[config.mk]
export PLATFORM = asap7
export DESIGN_NAME = uart_cmd_decoder
export DESIGN_NICKNAME = d
export VERILOG_FILES = /design/src/rtl/uart_cmd_decoder.sv
export SDC_FILE = /design/constraint.sdc
export NUM_CORES = 1
export LEC_CHECK = 0
export ABC_AREA = 1
export BUFFER_PORTS_ARGS = -buffer_cell BUFx3_ASAP7_75t_R
export CORE_MARGIN = 0.75
export CORE_UTILIZATION = 60
export CORNER = BC
export CTS_CLUSTER_DIAMETER = 20
export DETAILED_ROUTE_END_ITERATION = 10
export GPL_TIMING_DRIVEN = 0
export PLACE_DENSITY_LB_ADDON = 0.12
export SKIP_CTS_REPAIR_TIMING = 1
export SKIP_LAST_GASP = 1
export SYNTH_ARGS = -nofsm -noshare
export SYNTH_HDL_FRONTEND = slang
export SYNTH_SLANG_ARGS = --single-unit
export TNS_END_PERCENT = 50
[constraint.sdc]
# times in ps, capacitances in fF
create_clock -name i_clk -period 280 [get_ports i_clk]
set_clock_uncertainty 5 [all_clocks]
set_input_delay 0 -clock i_clk [delete_from_list [all_inputs] [get_ports i_clk]]
set_output_delay 0 -clock i_clk [all_outputs]
set_load 5 [all_outputs]
[src/rtl/uart_cmd_decoder.sv]
// uart_cmd_decoder: parses 5-byte command frames (HEADER CMD ADDR DATA CHK)
// from the UART receiver, issues register write/read strobes and returns a
// one-byte response to the UART transmitter.
//
//   state  | meaning
//   -------+------------------------------------------------------------
//   IDLE   | hunting for the header byte, everything else dropped
//   CMD    | waiting for the command byte
//   ADDR   | waiting for the address byte
//   DATA   | waiting for the data byte
//   CHK    | waiting for the checksum byte
//   EXEC   | one cycle: validate frame, fire write/read strobe or NAK
//   RDWAIT | one cycle: capture register read data as the response
//   RESP   | presenting the response byte until the transmitter takes it
module uart_cmd_decoder #(
  parameter logic [7:0]  HeaderByte    = 8'h55,
  parameter int unsigned TimeoutCycles = 10_000,
  parameter logic [7:0]  AckByte       = 8'hAC,
  parameter logic [7:0]  NakByte       = 8'h15
) (
  input  logic       i_clk,
  input  logic       i_rst_n,
  input  logic       i_rx_valid,
  input  logic [7:0] i_rx_byte,
  output logic       o_wr_en,
  output logic [7:0] o_wr_addr,
  output logic [7:0] o_wr_data,
  output logic       o_rd_en,
  output logic [7:0] o_rd_addr,
  input  logic [7:0] i_rd_data,
  output logic       o_tx_valid,
  input  logic       i_tx_ready,
  output logic [7:0] o_tx_byte,
  output logic       o_err_pulse,
  output logic [7:0] o_err_cnt
);

  localparam logic [7:0] CmdWrite = 8'h01;
  localparam logic [7:0] CmdRead  = 8'h02;

  // The idle cycle that would take the count to TimeoutCycles-1 is the one
  // that aborts the frame, so compare against the value one below it.
  localparam logic [23:0] TmoLast = 24'(TimeoutCycles - 32'd2);

  typedef enum logic [2:0] {
    S_IDLE,
    S_CMD,
    S_ADDR,
    S_DATA,
    S_CHK,
    S_EXEC,
    S_RDWAIT,
    S_RESP
  } state_e;

  state_e      state_q, state_d;
  logic [7:0]  cmd_q, cmd_d;
  logic [7:0]  addr_q, addr_d;
  logic [7:0]  data_q, data_d;
  logic [7:0]  chk_q, chk_d;
  logic [23:0] tmo_q, tmo_d;
  logic [7:0]  tx_byte_q, tx_byte_d;
  logic [7:0]  wr_addr_q, wr_addr_d;
  logic [7:0]  wr_data_q, wr_data_d;
  logic [7:0]  rd_addr_q, rd_addr_d;
  logic [7:0]  err_cnt_q, err_cnt_d;

  logic wr_en;
  logic rd_en;
  logic tx_valid;
  logic err_pulse;
  logic frame_ok;

  // Checksum and command legality of the frame currently held in the capture registers.
  always_comb begin
    frame_ok = (chk_q == (cmd_q ^ addr_q ^ data_q)) &&
               ((cmd_q == CmdWrite) || (cmd_q == CmdRead));
  end

  // Next-state, capture, timeout and strobe/response logic.
  always_comb begin
    state_d   = state_q;
    cmd_d     = cmd_q;
    addr_d    = addr_q;
    data_d    = data_q;
    chk_d     = chk_q;
    tmo_d     = '0;
    tx_byte_d = tx_byte_q;
    wr_addr_d = wr_addr_q;
    wr_data_d = wr_data_q;
    rd_addr_d = rd_addr_q;
    wr_en     = 1'b0;
    rd_en     = 1'b0;
    tx_valid  = 1'b0;
    err_pulse = 1'b0;

    unique case (state_q)
      S_IDLE: begin
        if (i_rx_valid && (i_rx_byte == HeaderByte)) begin
          state_d = S_CMD;
        end
      end

      S_CMD, S_ADDR, S_DATA, S_CHK: begin
        if (i_rx_valid) begin
          unique case (state_q)
            S_CMD:   begin cmd_d  = i_rx_byte; state_d = S_ADDR; end
            S_ADDR:  begin addr_d = i_rx_byte; state_d = S_DATA; end
            S_DATA:  begin data_d = i_rx_byte; state_d = S_CHK;  end
            default: begin chk_d  = i_rx_byte; state_d = S_EXEC; end
          endcase
        end else if (tmo_q == TmoLast) begin
          state_d   = S_IDLE;
          err_pulse = 1'b1;
        end else begin
          tmo_d = tmo_q + 24'd1;
        end
      end

      S_EXEC: begin
        err_pulse = i_rx_valid;
        if (!frame_ok) begin
          tx_byte_d = NakByte;
          err_pulse = 1'b1;
          state_d   = S_RESP;
        end else if (cmd_q == CmdWrite) begin
          wr_en     = 1'b1;
          wr_addr_d = addr_q;
          wr_data_d = data_q;
          tx_byte_d = AckByte;
          state_d   = S_RESP;
        end else begin
          rd_en     = 1'b1;
          rd_addr_d = addr_q;
          state_d   = S_RDWAIT;
        end
      end

      S_RDWAIT: begin
        err_pulse = i_rx_valid;
        tx_byte_d = i_rd_data;
        state_d   = S_RESP;
      end

      S_RESP: begin
        err_pulse = i_rx_valid;
        tx_valid  = 1'b1;
        if (i_tx_ready) begin
          state_d = S_IDLE;
        end
      end

      default: begin
        state_d = S_IDLE;
      end
    endcase
  end

  // Saturating frame-error counter.
  always_comb begin
    err_cnt_d = err_cnt_q;
    if (err_pulse && (err_cnt_q != 8'hFF)) begin
      err_cnt_d = err_cnt_q + 8'd1;
    end
  end

  // State and datapath registers.
  always_ff @(posedge i_clk or negedge i_rst_n) begin
    if (!i_rst_n) begin
      state_q   <= S_IDLE;
      cmd_q     <= '0;
      addr_q    <= '0;
      data_q    <= '0;
      chk_q     <= '0;
      tmo_q     <= '0;
      tx_byte_q <= '0;
      wr_addr_q <= '0;
      wr_data_q <= '0;
      rd_addr_q <= '0;
      err_cnt_q <= '0;
    end else begin
      state_q   <= state_d;
      cmd_q     <= cmd_d;
      addr_q    <= addr_d;
      data_q    <= data_d;
      chk_q     <= chk_d;
      tmo_q     <= tmo_d;
      tx_byte_q <= tx_byte_d;
      wr_addr_q <= wr_addr_d;
      wr_data_q <= wr_data_d;
      rd_addr_q <= rd_addr_d;
      err_cnt_q <= err_cnt_d;
    end
  end

  // The _d values equal the captured frame during a strobe and the held
  // value otherwise, so address/data are valid alongside the strobe.
  assign o_wr_en     = wr_en;
  assign o_wr_addr   = wr_addr_d;
  assign o_wr_data   = wr_data_d;
  assign o_rd_en     = rd_en;
  assign o_rd_addr   = rd_addr_d;
  assign o_tx_valid  = tx_valid;
  assign o_tx_byte   = tx_byte_q;
  assign o_err_pulse = err_pulse;
  assign o_err_cnt   = err_cnt_q;

endmodule

# --- After elaboration in Yosys (flattened, before gate mapping) ---
# Cells that the tools add are included.
classes:
  addsub: 2
  mul: 0
  div: 0
  order_cmp: 0
  n_eq_ne: 17
  n_shift: 0
  n_mux: 34
  bitwise_logic: 3
  n_reduce_logical: 15
ops:
  columns: ["cell", "n"]
  rows:
  - ["8-bit two-way mux", 11]
  - ["24-bit two-way mux", 3]
  - ["24-bit by 1-bit adder with 24-bit output, second input constant", 1]
  - ["24-bit by 14-bit equality test with 1-bit output, second input constant", 1]
  - ["8-bit case mux with 2 select lines", 1]
  - ["8-bit bitwise XOR", 2]
  - ["3-bit case mux with 5 select lines", 1]
  - ["3-bit AND reduction", 5]
  - ["3-bit equality test, second input constant", 4]
  - ["1-bit two-way mux", 12]
  - ["3-bit two-way mux", 4]
  - ["3-bit case mux with 3 select lines", 1]
  - ["8-bit by 1-bit adder with 8-bit output, second input constant", 1]
  - ["8-bit by 1-bit equality test with 1-bit output, second input constant", 1]
  - ["8-bit by 2-bit equality test with 1-bit output, second input constant", 1]
  - ["8-bit by 7-bit equality test with 1-bit output, second input constant", 1]
  - ["8-bit equality test", 1]
  - ["8-bit != test, second input constant", 1]
  - ["3-bit by 2-bit equality test with 1-bit output, second input constant", 2]
  - ["3-bit != test, second input constant", 2]
  - ["2-bit != test, second input constant", 2]
  - ["4-bit OR reduction", 1]
  - ["3-bit by 1-bit equality test with 1-bit output, second input constant", 1]
  - ["1-bit logical AND", 3]
  - ["other kinds (8)", 8]
totals:
  ff_bits: 99
  latch_bits: 0
  ramBits: 0
  mem_bits_ro: 0
  input_bits: 20
  output_inout_bits: 44
  word_cells: 82
  memories: 0

# --- Longest topological paths before layout ---
# Gate-level depths: netlist (run 1).
depth:
  ltp_word: 7
  mapped_depth: 12
  mapped_depth_nobuf: 11

# --- Worst setup path before layout (run 1) ---
# OpenSTA, ideal clock, no wires.
synth_path:
  path_kind: "register -> register"
  start: "register data_q[2]"
  end: "register wr_addr_q[7]"
  setup_ps: 18.8
  t_arrival_ps: 227.6
  required_time_ps: 256.2
  slack_ps: 28.7
  stages_incl_launch_ff: 10
  path_buffers: 1
  synth_period_minus_slack_ps: 251.3
  cell_sequence: "DFFASRHQNx1 XOR2x1 XOR2x2 INVx1 OR4x1 NOR2x2 NAND2x2 INVx5 BUFx12f AO21x1"
synth_via:
  elab_chain_cells: 5
synth_rtl:
  columns: ["element", "line_no", "rtl"]
  rows:
  - ["start, declared", "59", "logic [7:0] data_q, data_d;"]
  - ["start signal, assigned", "185", "data_q <= data_d;"]
  - ["8-bit bitwise XOR", "76", "frame_ok = (chk_q == (cmd_q ^ addr_q ^ data_q)) &&"]
  - ["8-bit equality test", "76", null]
  - ["1-bit logical AND", "76", null]
  - ["8-bit two-way mux", "122", "if (!frame_ok) begin"]
  - ["8-bit two-way mux", "97", "unique case (state_q)"]
  - ["net o_wr_addr[7]", "26", "output logic [7:0] o_wr_addr,"]
  - ["end signal, assigned", "189", "wr_addr_q <= wr_addr_d;"]
  - ["end, declared", "63", "logic [7:0] wr_addr_q, wr_addr_d;"]
# The timed path passes the listed nets, and every way through them passes these cells.
# A chain may end at the register's enable or synchronous reset.

# --- Final worst setup path (run 1) ---
layout_path:
  start: "register addr_q[6]"
  end: "output o_wr_data[6]"
layout_via:
  elab_chain_cells: 6
layout_rtl:
  columns: ["element", "line_no", "rtl"]
  rows:
  - ["start, declared", "58", "logic [7:0] addr_q, addr_d;"]
  - ["start signal, assigned", "184", "addr_q <= addr_d;"]
  - ["8-bit bitwise XOR (2 in series)", "76", null]
  - ["8-bit equality test", "76", null]
  - ["1-bit logical AND", "76", null]
  - ["8-bit two-way mux", "122", null]
  - ["8-bit two-way mux", "97", null]
  - ["end, declared", "27", "output logic [7:0] o_wr_data,"]
# No other way between the ends.

==> results of run 1 <==
==> cell families (layout without fill, tap and decap cells) <==
family                    Yosys count  after routing  share of synthesized area
AOI/OAI and AO/OA                 121            121                      0.152
other                               1             99                   0.000541
DFF                                99             99                      0.464
xor gates and xnor gates           25             25                     0.0523
buffers and inverters             105            290                     0.0710
and+or+nand+nor                   223            223                      0.261
==> sequential cells by signal (all words and copies together), names as in the netlist <==
signal and count:
o_err_cnt 8, chk_q 8, data_q 8, wr_data_q 8
wr_addr_q 8, tmo_q 24, state_q 3, cmd_q 8
o_tx_byte 8, addr_q 8, rd_addr_q 8
==> metrics by stage <==
step / total power [mW] / cell area (um2) / utilization / cells / setup WS, ps
floorplan: 2.01 / 85.2 / - / 672 / 28.7
global placement: 2.18 / 93.1 / 0.710 / 818 / 16.0
detailed placement: 2.20 / 93.4 / 0.713 / 819 / 12.0
CTS: 2.51 / 95.1 / 0.726 / 835 / -44.2
global route: 2.71 / 104 / 0.796 / 941 / -39.1
finish: 2.62 / 104 / 0.796 / 941 / -29.2
==> synthesized netlist by cell type (all sizes together) <==
| cell | count |
|---|---|
| NOR3 | 6 |
| XNOR2 | 8 |
| INV | 85 |
| BUF | 20 |
| OAI21 | 23 |
| NOR2 | 82 |
| OR4 | 7 |
| AO21 | 62 |
| TIEHI | 1 |
| AOI22 | 2 |
| AND3 | 39 |
| DFFASRHQN | 99 |
| XOR2 | 17 |
| AND5 | 4 |
| AOI21 | 18 |
| NAND2 | 45 |
| NAND3 | 6 |
| AND4 | 6 |
| OA211 | 1 |
| OA21 | 15 |
| AND2 | 27 |
| OR5 | 1 |
==> cell usage in the layout (no fill, tap or decap), types with 15 or more instances in the layout <==
| cell type | synthesis | routed |
|---|---|---|
| DFFASRHQNx1 | 99 | 99 |
| AOI21x1 | 18 | 18 |
| AO21x1 | 53 | 53 |
| BUFx2 | 11 | 94 |
| INVx1 | 80 | 80 |
| NOR2x1 | 79 | 79 |
| OAI21x1 | 23 | 23 |
| NAND2x1 | 42 | 40 |
| TIEHIx1 | 1 | 99 |
| AND3x1 | 38 | 38 |
| OA21x2 | 15 | 15 |
| BUFx6f | 2 | 17 |
| AND2x2 | 27 | 27 |
| BUFx3 | 5 | 78 |
==> routing by layer <==
layer  vias up  GRT usage
M4          44     0.0361
M1        2267          -
M2        3305      0.252
M3         404      0.217
M5           0     0.0246
M7           -          0
M6           0          0
==> critical path, stage by stage, from the launching register on <==
cell	delay, ps
DFFASRHQNx1	59
XNOR2x1	31
NAND2x1	17
AOI21x1	12
OR4x2	35
NOR2x2	14
NAND2x2	12
INVx5	10
BUFx6f	16
NOR2x1	7
AO21x2	21
BUFx6f	14
==> area by class of cell <==
type	instances	share of cell area
inverters	85	0.0368
flip-flops and latches	99	0.360
multi-input cells	369	0.363
clock buffers	13	0.0141
clock inverters	3	0.00238
repair buffers	169	0.141
tie cells	99	0.0415
plain buffers	20	0.0186
well taps	84	0.0235
==> final timing paths <==
path / endpoint / slack (ps) / depth (start not counted)
worst max-delay path: o_wr_data[6] / -29 / 11
worst min-delay path: o_tx_byte[0] / 4 / 7
worst max register to register: o_tx_byte[7] / 11 / 12
worst min register to register: o_err_cnt[6] / 34 / 1
max in group asynchronous: wr_addr_q[3] / 202 / 6
min in group asynchronous: addr_q[5] / 14 / 7
==> power breakdown <==
part / internal, mW / switching, mW / total, mW
sequential: 0.614 / 0.160 / 0.773
combinational: 0.704 / 0.830 / 1.53
clock: 0.132 / 0.177 / 0.309
total: 1.45 / 1.17 / 2.62
==> results.txt, run 1 <==
Yosys top cell by area = DFFASRHQNx1
Total iterations of the first detailed-routing run = 4
RSZ-0062 raised after global routing = yes
Fin nets = 872
HP Start = i_rd_data[0]
M3 WL = 837 um
Die Width = 13.1 um
Clk root buf = BUFx4
Final setup vio count = 26
H-tree levels = 3
Seq cells post-synth = 99
Area grow syn2layout = 28.9%
CTS sink cnt = 99
Failing checks = setup timing
Multi-input logic area = 37.8 um2
Core Footprint = 131 um2
Worst setup startpoint = addr_q[6]
Sequential area share after synthesis = 0.464
Antenna-violating nets left = 0
Final Max Tran Viols = 0
Max_slew headroom = 0.474
Pwr per Cell Area = 25100 nW/um2
Final period util = 1.10
Crit start category = flip-flop
Grt total ovfl = 0
R2r startpoint = addr_q[6]
Initial drt markers = 69
Final WL = 1610 um
CTS Buffer Depth = 2
Leakage = 56.2 nW
Die area = 172 um2
Initial Utilization = 0.617
Ant. Diodes = 0
First-pass GRT wire length = 2440 um
Num CTS Buffers = 9
Remaining DRCs = 0
Row count = 42
Average cell area after synthesis = 0.141 um2
WL M4 = 157 um
Total track usage = 0.108
Critical path data arrival time = 304 ps
Fillers = 622
Via density per instance = 6.40
Final worst setup slack = -29.2 ps
Fin. Hold Viols = 0
Sum Neg Setup Slack = -615 ps
HPWL after DPL = 1110 um
Final GP Congestion = 0.564
DR vias = 6020
Worst setup EP type = primary output
Top cell type's share of synthesized area = 0.464
Largest net degree at the start of global routing = 52
CTS tree = done
Hold Crit Class = in -> reg
Fmax = 3230 MHz
Fin Hold WS = 4.05 ps
Status = finished with violations
Register area = 37.5 um2
Min cycle time layout = 309 ps
Syn. warnings = 1
Synth Instances = 574
Cell Area, Synth = 80.9 um2
Number of max-cap violations = 0
Clock transition at the registers of the reported paths = 20 ps
Buffers on Ports = 62
Ports = 64
Top cells by area, synth = DFFASRHQNx1 (46%), NOR2x1 (8.5%), AO21x1 (5.7%), NAND2x1 (4.5%), INVx1 (4.3%)
Critical path required time = 275 ps
Worst-Skew Late Latency = 52 ps
Uppermost routed layer = M5
Vias in the first global route = 5242
Die height = 13.1 um
Synth cell types = 35
Crit path max fanout = 5
WL/cell = 1.71 um
M2 WL = 583 um
IR drop worst, VDD = 7940 uV
Share of cells above drive strength 1 = 0.329
Measured slew at the worst slew-check pin = 168 ps
WS Path Type = reg -> out
Power figures use the tool's default switching activity.
==> run 2: changes to the inputs <==
--- a/config.mk
+++ b/config.mk
@@ -12,7 +12,6 @@
 export CORNER = BC
 export CTS_CLUSTER_DIAMETER = 20
 export DETAILED_ROUTE_END_ITERATION = 10
-export GPL_TIMING_DRIVEN = 0
 export PLACE_DENSITY_LB_ADDON = 0.12
 export SKIP_CTS_REPAIR_TIMING = 1
 export SKIP_LAST_GASP = 1
==> run 2 against run 1 <==
  * The flow still finishes with violations (setup timing)
  * Via count down 2.9%
  * Non-clock buffer count is 18 lower
  * Utilization fell by 1.5 points
  * Routed wire length shrank 3.5%
  * Critical path type unchanged
  * Critical endpoint is now o_rd_addr[7]
==> results.txt, run 2 (synthesis gave the netlist of run 1 again) <==
Pre-CTS setup slack = 28.6 ps
Initial drt markers = 126
WL M4 = 162 um
Clock power share = 0.133
Remaining DRCs = 0
Ant. Diodes = 0
Slowest Stage Delay on Critical Path = 55 ps
Row count = 42
Clk root buf = BUFx4
Critical path required time = 275 ps
Sum Neg Setup Slack = -308 ps
Area grow syn2layout = 26.5%
Fin nets = 856
WS Path Type = reg -> out
Worst setup EP type = primary output
Final Max Tran Viols = 0
Final period util = 1.06
Internal power = 1.50 mW
Num CTS Buffers = 9
Vias in the first global route = 5087
Die Width = 13.1 um
Antenna-violating nets left = 0
Part of the power in combinational logic = 0.574
R2R depth = 10
Final setup vio count = 25
Fin Hold WS = 2.17 ps
HP Start = i_rd_data[2]
Total track usage = 0.106
RSZ-0062 raised after global routing = yes
CTS Buffer Depth = 2
Final Util = 0.781
Crit path max fanout = 10
Worst-Skew Late Latency = 50 ps
Hold Path End = o_tx_byte[2]
WHS Path Cells = 7
Flop2flop setup slack = 13 ps
Die area = 172 um2
Critical path, cell by cell = XNOR2x1 -> XNOR2x2 -> INVx1 -> NAND3x1 -> NOR2x2 -> NAND2x2 -> NOR2x2 -> NAND2x2 -> BUFx6f -> NAND2x1 -> OA21x2 -> BUFx3
Ports = 64
Total iterations of the first detailed-routing run = 4
First-pass GRT wire length = 2420 um
Final WL = 1560 um
Largest net degree at the start of global routing = 67
IR drop worst, VDD = 8170 uV
DR vias = 5846
Failing checks = setup timing
Switching share of power = 0.436
Core Footprint = 131 um2
Clock transition at the registers of the reported paths = 22 ps
Tot Pwr = 2.65 mW
WL/cell = 1.68 um
HPWL after DPL = 1060 um
Slowest cell on the critical path = DFFASRHQNx1
Flop pwr share = 0.293
Max FFs per register = 24
Critical path data arrival time = 292 ps
Switch Pwr = 1.16 mW
R2r startpoint = cmd_q[6]
M3 WL = 780 um
Share of cells above drive strength 1 = 0.314
Via density per instance = 6.32
Max_slew headroom = 0.293
Buffers on Ports = 63
Measured slew at the worst slew-check pin = 226 ps
Status = finished with violations
CTS tree = done
H-tree levels = 3
Register bank with the most flops = tmo_q
Reg2Reg Capture Point = o_tx_byte[2]
Die height = 13.1 um
Crit start category = flip-flop
CTS sink cnt = 99
Final GP Congestion = 0.558
Min cycle time layout = 297 ps
Grt total ovfl = 0
Hold Crit Class = in -> reg
Fmax = 3370 MHz
Pwr per Cell Area = 25900 nW/um2
M2 WL = 581 um
Fillers = 624
Fin. Hold Viols = 0
Number of max-cap violations = 0
Initial Utilization = 0.617
Final worst setup slack = -16.9 ps
Leakage = 53.2 nW
Most frequent cells in the layout = DFFASRHQNx1 (99), TIEHIx1 (99), BUFx3 (83), INVx1 (80), BUFx2 (80)
run 2: cell types whose count changed in the layout (fill, tap and decap cells not counted), sizes merged:
cell	before	now
BUF	202	185
INV	88	89
run 2: worst max-delay path by stage:
stage                   start           end  slack, ps
floorplan           data_q[2]  wr_addr_q[7]         29
global placement    addr_q[6]  o_wr_data[6]         31
detailed placement  addr_q[6]  o_wr_addr[6]         29
CTS                 addr_q[6]  o_wr_addr[6]        -28
global route         cmd_q[6]  o_rd_addr[6]        -27
finish              addr_q[7]  o_rd_addr[7]        -17
run 2: cell type report:
| type | count | area [um2] | share of cell area |
|---|---|---|---|
| Clock buffer | 14 | 1.91 | 0.0187 |
| Clock inverter | 2 | 0.160 | 0.00157 |
| Inverter | 85 | 3.83 | 0.0375 |
| Multi-Input combinational cell | 369 | 37.7 | 0.368 |
| Sequential cell | 99 | 37.5 | 0.367 |
| Tap cell | 84 | 2.45 | 0.0239 |
| Tie cell | 99 | 4.33 | 0.0423 |
| Timing Repair Buffer | 171 | 14.3 | 0.139 |
| Timing Repair inverter | 2 | 0.160 | 0.00157 |
run 2: metal layers:
metal,share of wire,vias to the layer above,track usage
M7,0,-,0
M6,0,0,0
M5,0.021,0,0.0304
M4,0.10,37,0.0235
M3,0.50,388,0.206
M2,0.37,3183,0.264
M1,-,2238,-
run 2: power groups by stage:
stage / registers (mW) / clock network [mW] / logic (mW)
6_report: 0.776 / 0.354 / 1.52
5_1_grt: 0.785 / 0.372 / 1.59
4_1_cts: 0.781 / 0.355 / 1.38
3_5_place_dp: 0.795 / 0 / 1.38
3_3_place_gp: 0.792 / 0 / 1.36
2_1_floorplan: 0.769 / 0 / 1.24
run 2: stage by stage:
step	instance area, um2	cells
floorplan	85.2	672
global placement	91.9	806
detailed placement	91.9	806
CTS	94.0	822
global route	102	925
finish	102	925
run 2: worst max-delay path, delay by kind of cell, from the launching register on:
family	cells	cell delay, ps
xor+xnor	2	49
compound gates	1	14
simple gates	6	75
flops	1	55
buf+inv	3	43
